==> config.mk <==
export PLATFORM = ihp-sg13g2
export DESIGN_NAME = irrigation_zone_scheduler
export DESIGN_NICKNAME = d
export VERILOG_FILES = /design/src/rtl/irrigation_zone_scheduler.sv
export SDC_FILE = /design/constraint.sdc
export NUM_CORES = 1
export LEC_CHECK = 0
export ABC_AREA = 1
export BUFFER_PORTS_ARGS = -buffer_cell sg13g2_buf_4
export CORE_MARGIN = 20
export CORE_UTILIZATION = 47
export CTS_BUF_LIST = sg13g2_buf_2 sg13g2_buf_4 sg13g2_buf_8
export CTS_CLUSTER_SIZE = 8
export DETAILED_ROUTE_END_ITERATION = 10
export PLACE_DENSITY_LB_ADDON = 0.1
export SLEW_MARGIN = 20
export SYNTH_ARGS = -nofsm -noshare
export SYNTH_HDL_FRONTEND = slang
export SYNTH_SLANG_ARGS = --single-unit
==> constraint.sdc <==
create_clock -name clock -period 2.65 [get_ports clock]
set_input_delay 0 -clock clock [delete_from_list [all_inputs] [get_ports clock]]
set_output_delay 0 -clock clock [all_outputs]
set_load 0.005 [all_outputs]
==> src/rtl/irrigation_zone_scheduler.sv <==
// Round-robin multi-zone irrigation scheduler: timed runs, dry-tank pause, post-run cooldown.
// Optional manual stop input is enabled by defining MANUAL_STOP_EN.
module irrigation_zone_scheduler #(
  parameter int ZONES          = 4,
  parameter int TIMER_W        = 16,
  parameter int RUN_TICKS      = 1000,
  parameter int COOLDOWN_TICKS = 100,
  localparam int ZW            = (ZONES > 1) ? $clog2(ZONES) : 1
) (
  input  logic             clock,
  input  logic             reset,
  input  logic             tick,
  input  logic             full_tank,
  input  logic             empty_tank,
  input  logic [ZONES-1:0] splinker_switch,
  input  logic [ZONES-1:0] dripper_switch,
`ifdef MANUAL_STOP_EN
  input  logic             stop,
`endif
  output logic [ZONES-1:0] splinker,
  output logic [ZONES-1:0] dripper,
  output logic [ZW-1:0]    active_zone,
  output logic             busy,
  output logic             done,
  output logic [ZONES-1:0] fault
);

  typedef enum logic [1:0] {
    ST_IDLE     = 2'd0,
    ST_WATER    = 2'd1,
    ST_PAUSE    = 2'd2,
    ST_COOLDOWN = 2'd3
  } state_t;

  state_t             state_r;
  logic [TIMER_W-1:0] timer_r;
  logic [ZW-1:0]      last_zone_r;
  logic [ZW-1:0]      zone_r;
  logic               mode_spl_r;

  logic [ZONES-1:0]   valid_s;
  logic               zone_valid_s;
  logic               stop_s;
  logic               pick_found_s;
  logic [ZW-1:0]      pick_zone_s;
  logic [ZW:0]        arb_sum_s;
  logic [ZW-1:0]      arb_idx_s;

  // One-hot valve vector for a zone, gated by the mode enable
  function automatic logic [ZONES-1:0] valve_decode(input logic [ZW-1:0] zone, input logic en);
    logic [ZONES-1:0] v;
    v = ZONES'(1'b1) << zone;
    return en ? v : {ZONES{1'b0}};
  endfunction

`ifdef MANUAL_STOP_EN
  assign stop_s = stop;
`else
  assign stop_s = 1'b0;
`endif

  assign valid_s      = splinker_switch ^ dripper_switch;
  assign zone_valid_s = valid_s[zone_r];

  // Round-robin search: first valid zone after the last one served, wrapping
  always_comb begin
    pick_found_s = 1'b0;
    pick_zone_s  = '0;
    arb_sum_s    = '0;
    arb_idx_s    = '0;
    for (int off = 1; off <= ZONES; off++) begin
      arb_sum_s = {1'b0, last_zone_r} + (ZW+1)'(off);
      if (arb_sum_s >= (ZW+1)'(ZONES)) begin
        arb_sum_s = arb_sum_s - (ZW+1)'(ZONES);
      end else begin
        arb_sum_s = arb_sum_s;
      end
      arb_idx_s = arb_sum_s[ZW-1:0];
      if (!pick_found_s && valid_s[arb_idx_s]) begin
        pick_found_s = 1'b1;
        pick_zone_s  = arb_idx_s;
      end else begin
        pick_found_s = pick_found_s;
      end
    end
  end

  // Scheduler FSM; valves and status are registered alongside the state they decode
  always_ff @(posedge clock or negedge reset) begin
    if (!reset) begin
      state_r     <= ST_IDLE;
      timer_r     <= '0;
      last_zone_r <= ZW'(ZONES-1);
      zone_r      <= '0;
      mode_spl_r  <= 1'b0;
      splinker    <= '0;
      dripper     <= '0;
      active_zone <= '0;
      busy        <= 1'b0;
      done        <= 1'b0;
      fault       <= '0;
    end else begin
      done  <= 1'b0;
      fault <= splinker_switch & dripper_switch;
      case (state_r)
        ST_IDLE: begin
          splinker    <= '0;
          dripper     <= '0;
          busy        <= 1'b0;
          active_zone <= '0;
          if (!stop_s && full_tank && pick_found_s) begin
            state_r     <= ST_WATER;
            zone_r      <= pick_zone_s;
            mode_spl_r  <= splinker_switch[pick_zone_s];
            last_zone_r <= pick_zone_s;
            timer_r     <= TIMER_W'(RUN_TICKS);
            splinker    <= valve_decode(pick_zone_s, splinker_switch[pick_zone_s]);
            dripper     <= valve_decode(pick_zone_s, dripper_switch[pick_zone_s]);
            busy        <= 1'b1;
            active_zone <= pick_zone_s;
          end else begin
            state_r <= ST_IDLE;
          end
        end
        ST_WATER: begin
          if (stop_s) begin
            state_r     <= ST_IDLE;
            timer_r     <= '0;
            splinker    <= '0;
            dripper     <= '0;
            busy        <= 1'b0;
            active_zone <= '0;
          end else if (!zone_valid_s) begin
            state_r  <= ST_COOLDOWN;
            timer_r  <= TIMER_W'(COOLDOWN_TICKS);
            splinker <= '0;
            dripper  <= '0;
          end else if (empty_tank) begin
            state_r  <= ST_PAUSE;
            splinker <= '0;
            dripper  <= '0;
          end else if (tick) begin
            if (timer_r == TIMER_W'(1)) begin
              done     <= 1'b1;
              state_r  <= ST_COOLDOWN;
              timer_r  <= TIMER_W'(COOLDOWN_TICKS);
              splinker <= '0;
              dripper  <= '0;
            end else begin
              timer_r <= timer_r - TIMER_W'(1);
            end
          end else begin
            state_r <= ST_WATER;
          end
        end
        ST_PAUSE: begin
          if (stop_s) begin
            state_r     <= ST_IDLE;
            timer_r     <= '0;
            splinker    <= '0;
            dripper     <= '0;
            busy        <= 1'b0;
            active_zone <= '0;
          end else if (!zone_valid_s) begin
            state_r <= ST_COOLDOWN;
            timer_r <= TIMER_W'(COOLDOWN_TICKS);
          end else if (full_tank && !empty_tank) begin
            state_r  <= ST_WATER;
            splinker <= valve_decode(zone_r, mode_spl_r);
            dripper  <= valve_decode(zone_r, !mode_spl_r);
          end else begin
            state_r <= ST_PAUSE;
          end
        end
        ST_COOLDOWN: begin
          splinker <= '0;
          dripper  <= '0;
          // Leaves on the tick that expires the count, so cooldown lasts exactly COOLDOWN_TICKS ticks
          if (stop_s || (timer_r == '0) || (tick && (timer_r == TIMER_W'(1)))) begin
            state_r     <= ST_IDLE;
            timer_r     <= '0;
            busy        <= 1'b0;
            active_zone <= '0;
          end else if (tick) begin
            timer_r <= timer_r - TIMER_W'(1);
          end else begin
            state_r <= ST_COOLDOWN;
          end
        end
        default: begin
          state_r     <= ST_IDLE;
          timer_r     <= '0;
          splinker    <= '0;
          dripper     <= '0;
          busy        <= 1'b0;
          active_zone <= '0;
        end
      endcase
    end
  end

endmodule

==> results.yml, run 1 <==
status:
  outcome: "completed"
global_routing:
  globalRoutemetal2Util_pct: 17.31
  grtUsagemetal4_pct: 0
  grt_max_degree: 9
  antenna_found_initial: 0
  grt_pass1_vias: 2238
  grt-busiest-layer: "Metal2"
  grt_usage_pct: 6.365
  overflow: 0
  grtUsagemetal3_pct: 9.176
  grt_pass1_wl_mm: 13.80
detailed_routing:
  antenna_left: 0
  dr.pass1.iters: 4
  drc_errors: 0
  routed_via_density: 5.922
  wl_mm: 8.387
  drtIter0Drc: 178
  vias: 2363
  wire_per_inst_microns: 21.02
floorplan:
  die_area_sq_um: 19050
  boundaryPins: 29
  tapCellCount: 0
  die_w_microns: 138.0
  die_h_microns: 138.0
  core_area_sq_um: 9208
  num_rows: 25
  start_util_pct: 49.02
clocking:
  cts.sinks: 39
  cts-root-buf: "buf_4"
  cts_buffer_depth: 2
  clk_pin_slew_ps: 50
  htree_levels: 3
  clk_latency_ps: 230
  cts_tree: "done"
  cts_buffers: 9
worst_setup_path:
  crit_buf_inv: 4
  end_kind: "flop"
  critical_path_class: "flop to flop"
  critPathSlowestCell: "dfrbpq_1"
  cp-start-kind: "flop"
  required_ps: 2750
  arrival_ps: 2100
  critical_path_peak_fanout: 8
  worst_path_dominant_cell_family: "simple AND/OR/NAND/NOR gates"
  critical_path.most_common_cell: "nand2_2"
  cpPeakStageDelay_ps: 220
  path_cells: "inv_2, nand3_1, nor3_2, nand2_2, nor2_2, inv_2, nor2_2, or3_1, nand2b_2, nand2_2, nand2_2, buf_1, buf_1, o21ai_1"
placed_design:
  dpl.hpwl_mm: 6.498
  place_inst: 379
  gp_congestion: 0.4814
  io_buffer_count: 28
cells_and_area:
  drive_gt1_share_pct: 12.28
  final_cell_mix: "74 x nand2_1, 39 x dfrbpq_1, 37 x buf_4, 36 x nor2_1, 33 x inv_1"
  fin_nets: 413
  diodes: 0
  mostFrequentLayoutCell: "nand2_1"
  final-instance-count-excl-fill: 399
  syn_to_final_growth_pct: 16.32
synthesis:
  synthCells: 344
  ys_seq_area_share_pct: 42.32
  ys_warn_count: 1
  ys.flop_type: "dfrbpq_1"
  ys_types: 27
  netlist_area_sq_um: 4514
  syn_area_per_cell_sq_um: 13.12
  synth_fp_nets: 357
  ys_ff_latch: 39
job:
  drv_cap: 0
timing:
  worst_pin_slew_ps: 441.4
  slew_headroom_pct: 82.40
  hold_viol_final: 0
  min_period_ps: 2000
  slew_violations: 0
  drv_fanout: 0
  finalCritPeriodShare_pct: 75.48
  fin_tns_setup_ps: 0
  rsz0062_at_grt: "no"
  max_freq_ghz: 0.4999
  skew_ps: 6.847
  setup_viol: 0
pwr:
  vdd_ir_drop_max_uv: 6881
  p_leak_nw: 273.3
  powerDensity_nw_per_um2: 514.5
worst_hold_path:
  hold_path.class: "input pin to flop"
[metrics by stage]
step                      worst slack (ps)  area [sq um]  hold slack, ps  utilization (%)  power, mW
after floorplan                       1151          4514           79.35                -      2.105
after global placement               725.6          4952           166.2            53.77      2.426
after detailed placement             674.6          4952           163.0            53.77      2.430
after CTS                            657.6          5251           70.89            57.02      2.710
after global routing                 433.2          5251           84.76            57.02      2.905
final                                649.7          5251           79.51            57.02      2.702
[layout make-up]
class,instances,area (sq um)
Multi-Input combinational cell,263,2337
Sequential cell,39,1911
Fill cell,522,3957
Clock inverter,1,5.443
Timing Repair Buffer,51,664.1
Inverter,36,203.2
Clock buffer,9,130.6
[power breakdown]
part | internal (mW) | total (mW) | switching, mW
clock network | 0.126 | 0.259 | 0.134
logic | 0.504 | 1.25 | 0.741
registers | 1.09 | 1.20 | 0.103
total | 1.72 | 2.70 | 0.978
[final timing paths]
| kind | start | endpoint | slack (ps) | cells past startpoint |
|---|---|---|---|---|
| hold / removal | empty_tank | done | 80 | 4 |
| max in group asynchronous | reset | timer_r[4] | 1690 | 5 |
| setup reg to reg | timer_r[0] | timer_r[13] | 650 | 14 |
| hold reg to reg | mode_spl_r | mode_spl_r | 320 | 2 |
| min in group asynchronous | reset | splinker[2] | 330 | 2 |
| setup / recovery | timer_r[0] | timer_r[13] | 650 | 14 |
[cells in the mapped netlist (4+ instances only)]
library cell	number	area share, %
inv_2	4	0.64
xnor2_1	10	3.2
nand2_1	74	12
nand3_1	20	4.0
nor2_1	36	5.8
a21oi_1	19	3.8
inv_1	32	3.9
xor2_1	6	1.9
dfrbpq_1	39	42
nand2b_1	8	1.6
nor3_1	4	0.80
nor2b_1	31	6.2
o21ai_1	31	6.2
nand4_1	4	0.96
a21o_1	5	1.4
nor4_1	4	0.96
[tightest hold or removal path, delay by kind of cell]
family	cells	cell delay [ps]
AND/OR/NAND/NOR	2	130
buffers and inverters	2	150
[cell families after synthesis]
logic type | synth area share (%)
AOI/OAI and AO/OA | 11.70
DFF | 42.32
and+or+nand+nor | 34.93
xor gates and xnor gates | 5.145
buffers and inverters | 5.908
[registers in the layout, summed over array words and instances, names as in the netlist]
signal and cells:
splinker 4, busy 1, active_zone 2, fault 4
done 1, zone_r 2, mode_spl_r 1, dripper 4
last_zone_r 2, state_r 2, timer_r 16
[metal layers]
layer,wire length [microns],vias to the layer above
Metal1,-,1245
Metal2,4674,1062
Metal3,3369,56
Metal4,343,0
Metal5,0,-
[timing repair]
action                    in CTS  in global routing
gates resized for setup        0                  0
setup buffers                  0                  0
hold buffers                  10                  0
hold endpoints to repair       8                  0
Note: power is estimated with default switching activity, not from simulation.
==> run 2, diff against run 1 <==
clock period = 1.8 ns   (was 2.65 ns; I/O delays follow)
==> results.yml, run 2 (same netlist as run 1, synthesis figures left out) <==
cells_and_area:
  mostFrequentLayoutCell: "nand2_1"
  diodes: 0
  fin_nets: 428
  final_cell_mix: "72 x nand2_1, 39 x dfrbpq_1, 38 x buf_4, 36 x nor2_1, 33 x inv_1"
  largest_reg_flops: 16
  regMostFlops: "timer_r"
  syn_to_final_growth_pct: 19.33
  drive_gt1_share_pct: 13.77
  final-instance-count-excl-fill: 414
global_routing:
  overflow: 0
  grt_max_degree: 9
  antenna_found_initial: 0
  grt_pass1_wl_mm: 14.23
  grt_pass1_vias: 2402
  grt_usage_pct: 6.607
timing:
  skew_ps: 4.409
  worst_pin_slew_ps: 303.5
  min_period_ps: 1626
  finalCritPeriodShare_pct: 90.35
  setup_viol: 0
  hold_viol_final: 0
  slew_violations: 0
  fin_tns_setup_ps: 0
  rsz0062_at_grt: "no"
  slew_headroom_pct: 87.90
  drv_fanout: 0
  max_freq_ghz: 0.6149
  fin_ws_ps: 173.8
pwr:
  powerDensity_nw_per_um2: 759.2
  p_clk_share_pct: 9.3
  power_mw: 4.090
  switching_power_mw: 1.461
  vdd_ir_drop_max_uv: 8360
  p_leak_nw: 265.2
  pwr-share-seq_pct: 43.1
  p_comb_share_pct: 47.6
  intPower_mw: 2.628
  p_sw_share_pct: 35.73
detailed_routing:
  top_layer_used: "Metal4"
  wl_mm: 8.638
  wire_per_inst_microns: 20.86
  wl_metal4_microns: 371
  wl_metal3_mm: 3.486
  vias: 2365
  routed_via_density: 5.713
  drtIter0Drc: 156
  metal2_length_mm: 4.780
  dr.pass1.iters: 4
  drc_errors: 0
  antenna_left: 0
floorplan:
  die_h_microns: 138.0
  boundaryPins: 29
  start_util_pct: 49.02
  num_rows: 25
  tapCellCount: 0
  die_area_sq_um: 19050
  die_w_microns: 138.0
  core_area_sq_um: 9208
placed_design:
  gp_congestion: 0.4874
  place_inst: 393
  place_ws_ps: 178.9
  dpl.hpwl_mm: 6.807
  io_buffer_count: 28
worst_setup_path:
  path_cells: "nor4_1, nand4_1, nor2_1, or3_1, nand2b_2, buf_1, buf_1, a21oi_1, o21ai_1"
  cpPeakStageDelay_ps: 240
  critical_path_peak_fanout: 8
  critPathSlowestCell: "nor4_1"
  crit_buf_inv: 2
  cp-start-kind: "flop"
  arrival_ps: 1740
  critical_path_class: "flop to flop"
  worst_path_dominant_cell_family: "simple AND/OR/NAND/NOR gates"
  critical_path.most_common_cell: "buf_1"
  end_kind: "flop"
  required_ps: 1910
job:
  drv_cap: 0
clocking:
  htree_levels: 3
  clk_pin_slew_ps: 40
  clk_latency_ps: 220
  cts-root-buf: "buf_4"
  cts_buffer_depth: 2
  cts_buffers: 9
  cts_tree: "done"
  cts.sinks: 39
status:
  outcome: "completed"
worst_hold_path:
  hold_path.class: "input pin to flop"
==> run 2: routing by layer <==
metal / up-vias / GRT usage [%]
Metal2: 1031 / 17.41
Metal5: - / 0
Metal4: 0 / 0.2686
Metal1: 1285 / -
Metal3: 49 / 9.742
==> run 2: cell type report <==
cell class	count	area, sq um
inverter	36	203.2
multi-input combinational	263	2351
clock inverter	1	5.443
timing repair buffer	66	785.6
fill	530	3821
sequential	39	1911
clock buffer	9	130.6
==> run 2: timing repair <==
| action | CTS | global route |
|---|---|---|
| hold buffers | 10 | 0 |
| endpoints found under the setup margin | 0 | 9 |
| endpoints found under the hold margin | 8 | 0 |
| setup buffers | 0 | 1 |
| resized for setup | 0 | 4 |
==> run 2: final timing paths <==
check	startpoint	end	cells past startpoint	slack [ps]
max in group asynchronous	reset	timer_r[3]	4	930
worst min-delay path	empty_tank	done	4	80
worst max register to register	timer_r[8]	timer_r[8]	9	170
worst max-delay path	timer_r[8]	timer_r[8]	9	170
min in group asynchronous	reset	dripper[1]	2	370
worst min register to register	timer_r[3]	timer_r[3]	2	320
==> run 2: power groups by stage <==
| stage | combinational, mW | sequential (mW) | clock, mW |
|---|---|---|---|
| finish | 1.95 | 1.76 | 0.381 |
| global route | 2.19 | 1.78 | 0.433 |
| CTS | 1.93 | 1.76 | 0.400 |
| detailed placement | 1.90 | 1.78 | 0 |
| global placement | 1.89 | 1.77 | 0 |
| floorplan | 1.36 | 1.74 | 0 |
==> run 2: metrics by stage <==
step,instance area [sq um],utilization (%),hold slack [ps]
finish,5387,58.50,80.35
CTS,5365,58.27,62.61
detailed placement,5066,55.01,162.2
global placement,5066,55.01,160.5
global route,5387,58.50,77.23
floorplan,4514,-,79.35
==> run 2: worst register-to-register path, delay by kind of cell, from the launching register on <==
| family | cells | stage delay (ps) |
|---|---|---|
| and+or+nand+nor | 5 | 850 |
| buffers and inverters | 2 | 270 |
| DFF | 1 | 230 |
| AOI/OAI and AO/OA | 2 | 170 |
==> run 3, diff against run 2 <==
CTS_CLUSTER_SIZE = 5   (was 8)
REMOVE_ABC_BUFFERS = 1   (was default)
==> results.yml, run 3 (same netlist as run 1, synthesis figures left out) <==
floorplan:
  start_util_pct: 49.02
  die_area_sq_um: 19050
  boundaryPins: 29
  tapCellCount: 0
  core_area_sq_um: 9208
  die_w_microns: 138.0
  num_rows: 25
  die_h_microns: 138.0
timing:
  worst_pin_slew_ps: 314.1
  drv_fanout: 0
  finalCritPeriodShare_pct: 93.31
  hold_viol_final: 0
  setup_viol: 0
  max_freq_ghz: 0.5954
  fin_tns_setup_ps: 0
  min_period_ps: 1680
  slew_violations: 0
  slew_headroom_pct: 87.47
  whs_ps: 62.74
  skew_ps: 3.897
detailed_routing:
  drtIter0Drc: 201
  drc_errors: 0
  antenna_left: 0
  dr.pass1.iters: 4
  routed_via_density: 5.774
  metal2_length_mm: 5.021
  vias: 2431
  wl_metal3_mm: 3.428
  wl_metal4_microns: 307
  wl_mm: 8.757
  wire_per_inst_microns: 20.80
worst_setup_path:
  reg2reg_to: "timer_r[8]"
  r2r_cells: 14
  r2r_slack_ps: 180
  critical_path_peak_fanout: 7
  timing.rr.start: "timer_r[2]"
  required_ps: 1910
  critical_path_class: "input pin to flop"
  cp-start-kind: "input pin"
  end_kind: "flop"
  arrival_ps: 1790
cells_and_area:
  final_cell_mix: "73 x nand2_1, 39 x dfrbpq_1, 38 x buf_4, 36 x nor2_1, 33 x inv_1"
  drive_gt1_share_pct: 12.59
  mostFrequentLayoutCell: "nand2_1"
  regMostFlops: "timer_r"
  syn_to_final_growth_pct: 20.18
  fin_nets: 435
  diodes: 0
  fillCellCount: 536
  largest_reg_flops: 16
pwr:
  powerDensity_nw_per_um2: 752.8
  p_comb_share_pct: 47.6
  pwr-share-seq_pct: 43.1
  switching_power_mw: 1.452
  vdd_ir_drop_max_uv: 3928
  p_sw_share_pct: 35.54
  p_leak_nw: 260.4
  intPower_mw: 2.632
  p_clk_share_pct: 9.4
clocking:
  cts.sinks: 39
  cts_buffer_depth: 2
  cts-root-buf: "buf_4"
  clk_pin_slew_ps: 40
  cts_tree: "done"
  clk_latency_ps: 230
  htree_levels: 3
  cts_buffers: 9
placed_design:
  io_buffer_count: 28
  dpl.hpwl_mm: 6.831
  gp_congestion: 0.4832
worst_hold_path:
  hold_depth: 4
  hold_path.class: "input pin to flop"
  holdPathEnd: "done"
  hold_start: "empty_tank"
global_routing:
  grt_usage_pct: 6.612
  overflow: 0
  grt_max_degree: 9
  grt-busiest-layer: "Metal2"
  grtUsagemetal4_pct: 0
  antenna_found_initial: 0
  globalRoutemetal2Util_pct: 18.65
  grt_pass1_wl_mm: 14.39
  grt_pass1_vias: 2416
  grtUsagemetal3_pct: 9.029
job:
  drv_cap: 0
status:
  outcome: "completed"
==> run 3: changes by cell type in the layout (fill, tap and decap cells not counted) <==
cell,previous run,this run
buf_1,24,32
buf_2,3,2
nand2_1,72,73
nand2_2,5,4
nor2b_1,29,31
nor2b_2,3,1
==> run 3: what timing repair did <==
item | CTS | global route
setup buffers | 0 | 5
hold buffers | 10 | 0
gates resized for setup | 0 | 2
hold endpoints to repair | 9 | 0
setup endpoints to repair | 0 | 26
==> run 3: worst max-delay path by stage <==
stage | startpoint | endpoint | slack (ps) | cells after the start
final | dripper_switch[0] | timer_r[8] | 120 | 12
after global routing | timer_r[2] | timer_r[0] | -20 | 13
after CTS | timer_r[0] | timer_r[12] | 60 | 13
after detailed placement | timer_r[0] | timer_r[15] | 90 | 14
after global placement | timer_r[0] | timer_r[14] | 110 | 13
after floorplan | timer_r[0] | timer_r[5] | 100 | 14
==> run 3: worst max-delay path, cell delays in order <==
cell and delay, ps:
dlygate4sd3_1 360, buf_4 110, xnor2_1 140, buf_1 110, nor2b_1 40, nor4_1 280
inv_1 140, a22oi_1 190, nand2_2 180, buf_2 160, nand2_1 50, o21ai_1 40
==> run 3: cell type report <==
type / count / area (sq um) / share of cell area (%)
clock inverters: 1 / 5.443 / 0.1003
repair buffers: 73 / 834.6 / 15.38
clock buffers: 9 / 130.6 / 2.408
inverters: 36 / 203.2 / 3.746
multi-input cells: 263 / 2341 / 43.14
flip-flops and latches: 39 / 1911 / 35.22
==> run 3: per-layer routing <==
metal	part of all wire (%)	vias to the layer above
Metal3	39	51
Metal4	3.5	0
Metal5	0	-
Metal1	-	1291
Metal2	57	1089
==> run 3: stage by stage <==
step / cell area [sq um] / util [%] / power, mW / std cells / worst slack, ps
final: 5425 / 58.92 / 4.084 / 421 / 120.4
after global placement: 5080 / 55.17 / 3.636 / 396 / 105.9
after detailed placement: 5080 / 55.17 / 3.652 / 396 / 94.17
after CTS: 5380 / 58.42 / 4.059 / 416 / 55.05
after floorplan: 4451 / - / 3.034 / 338 / 102.9
after global routing: 5425 / 58.92 / 4.399 / 421 / -18.27
==> run 3: power by group through the flow <==
| stage | clock network, mW | registers (mW) | logic (mW) |
|---|---|---|---|
| after CTS | 0.393 | 1.76 | 1.91 |
| after global placement | 0 | 1.77 | 1.87 |
| after detailed placement | 0 | 1.78 | 1.87 |
| after global routing | 0.425 | 1.78 | 2.19 |
| final | 0.383 | 1.76 | 1.94 |
| after floorplan | 0 | 1.74 | 1.29 |
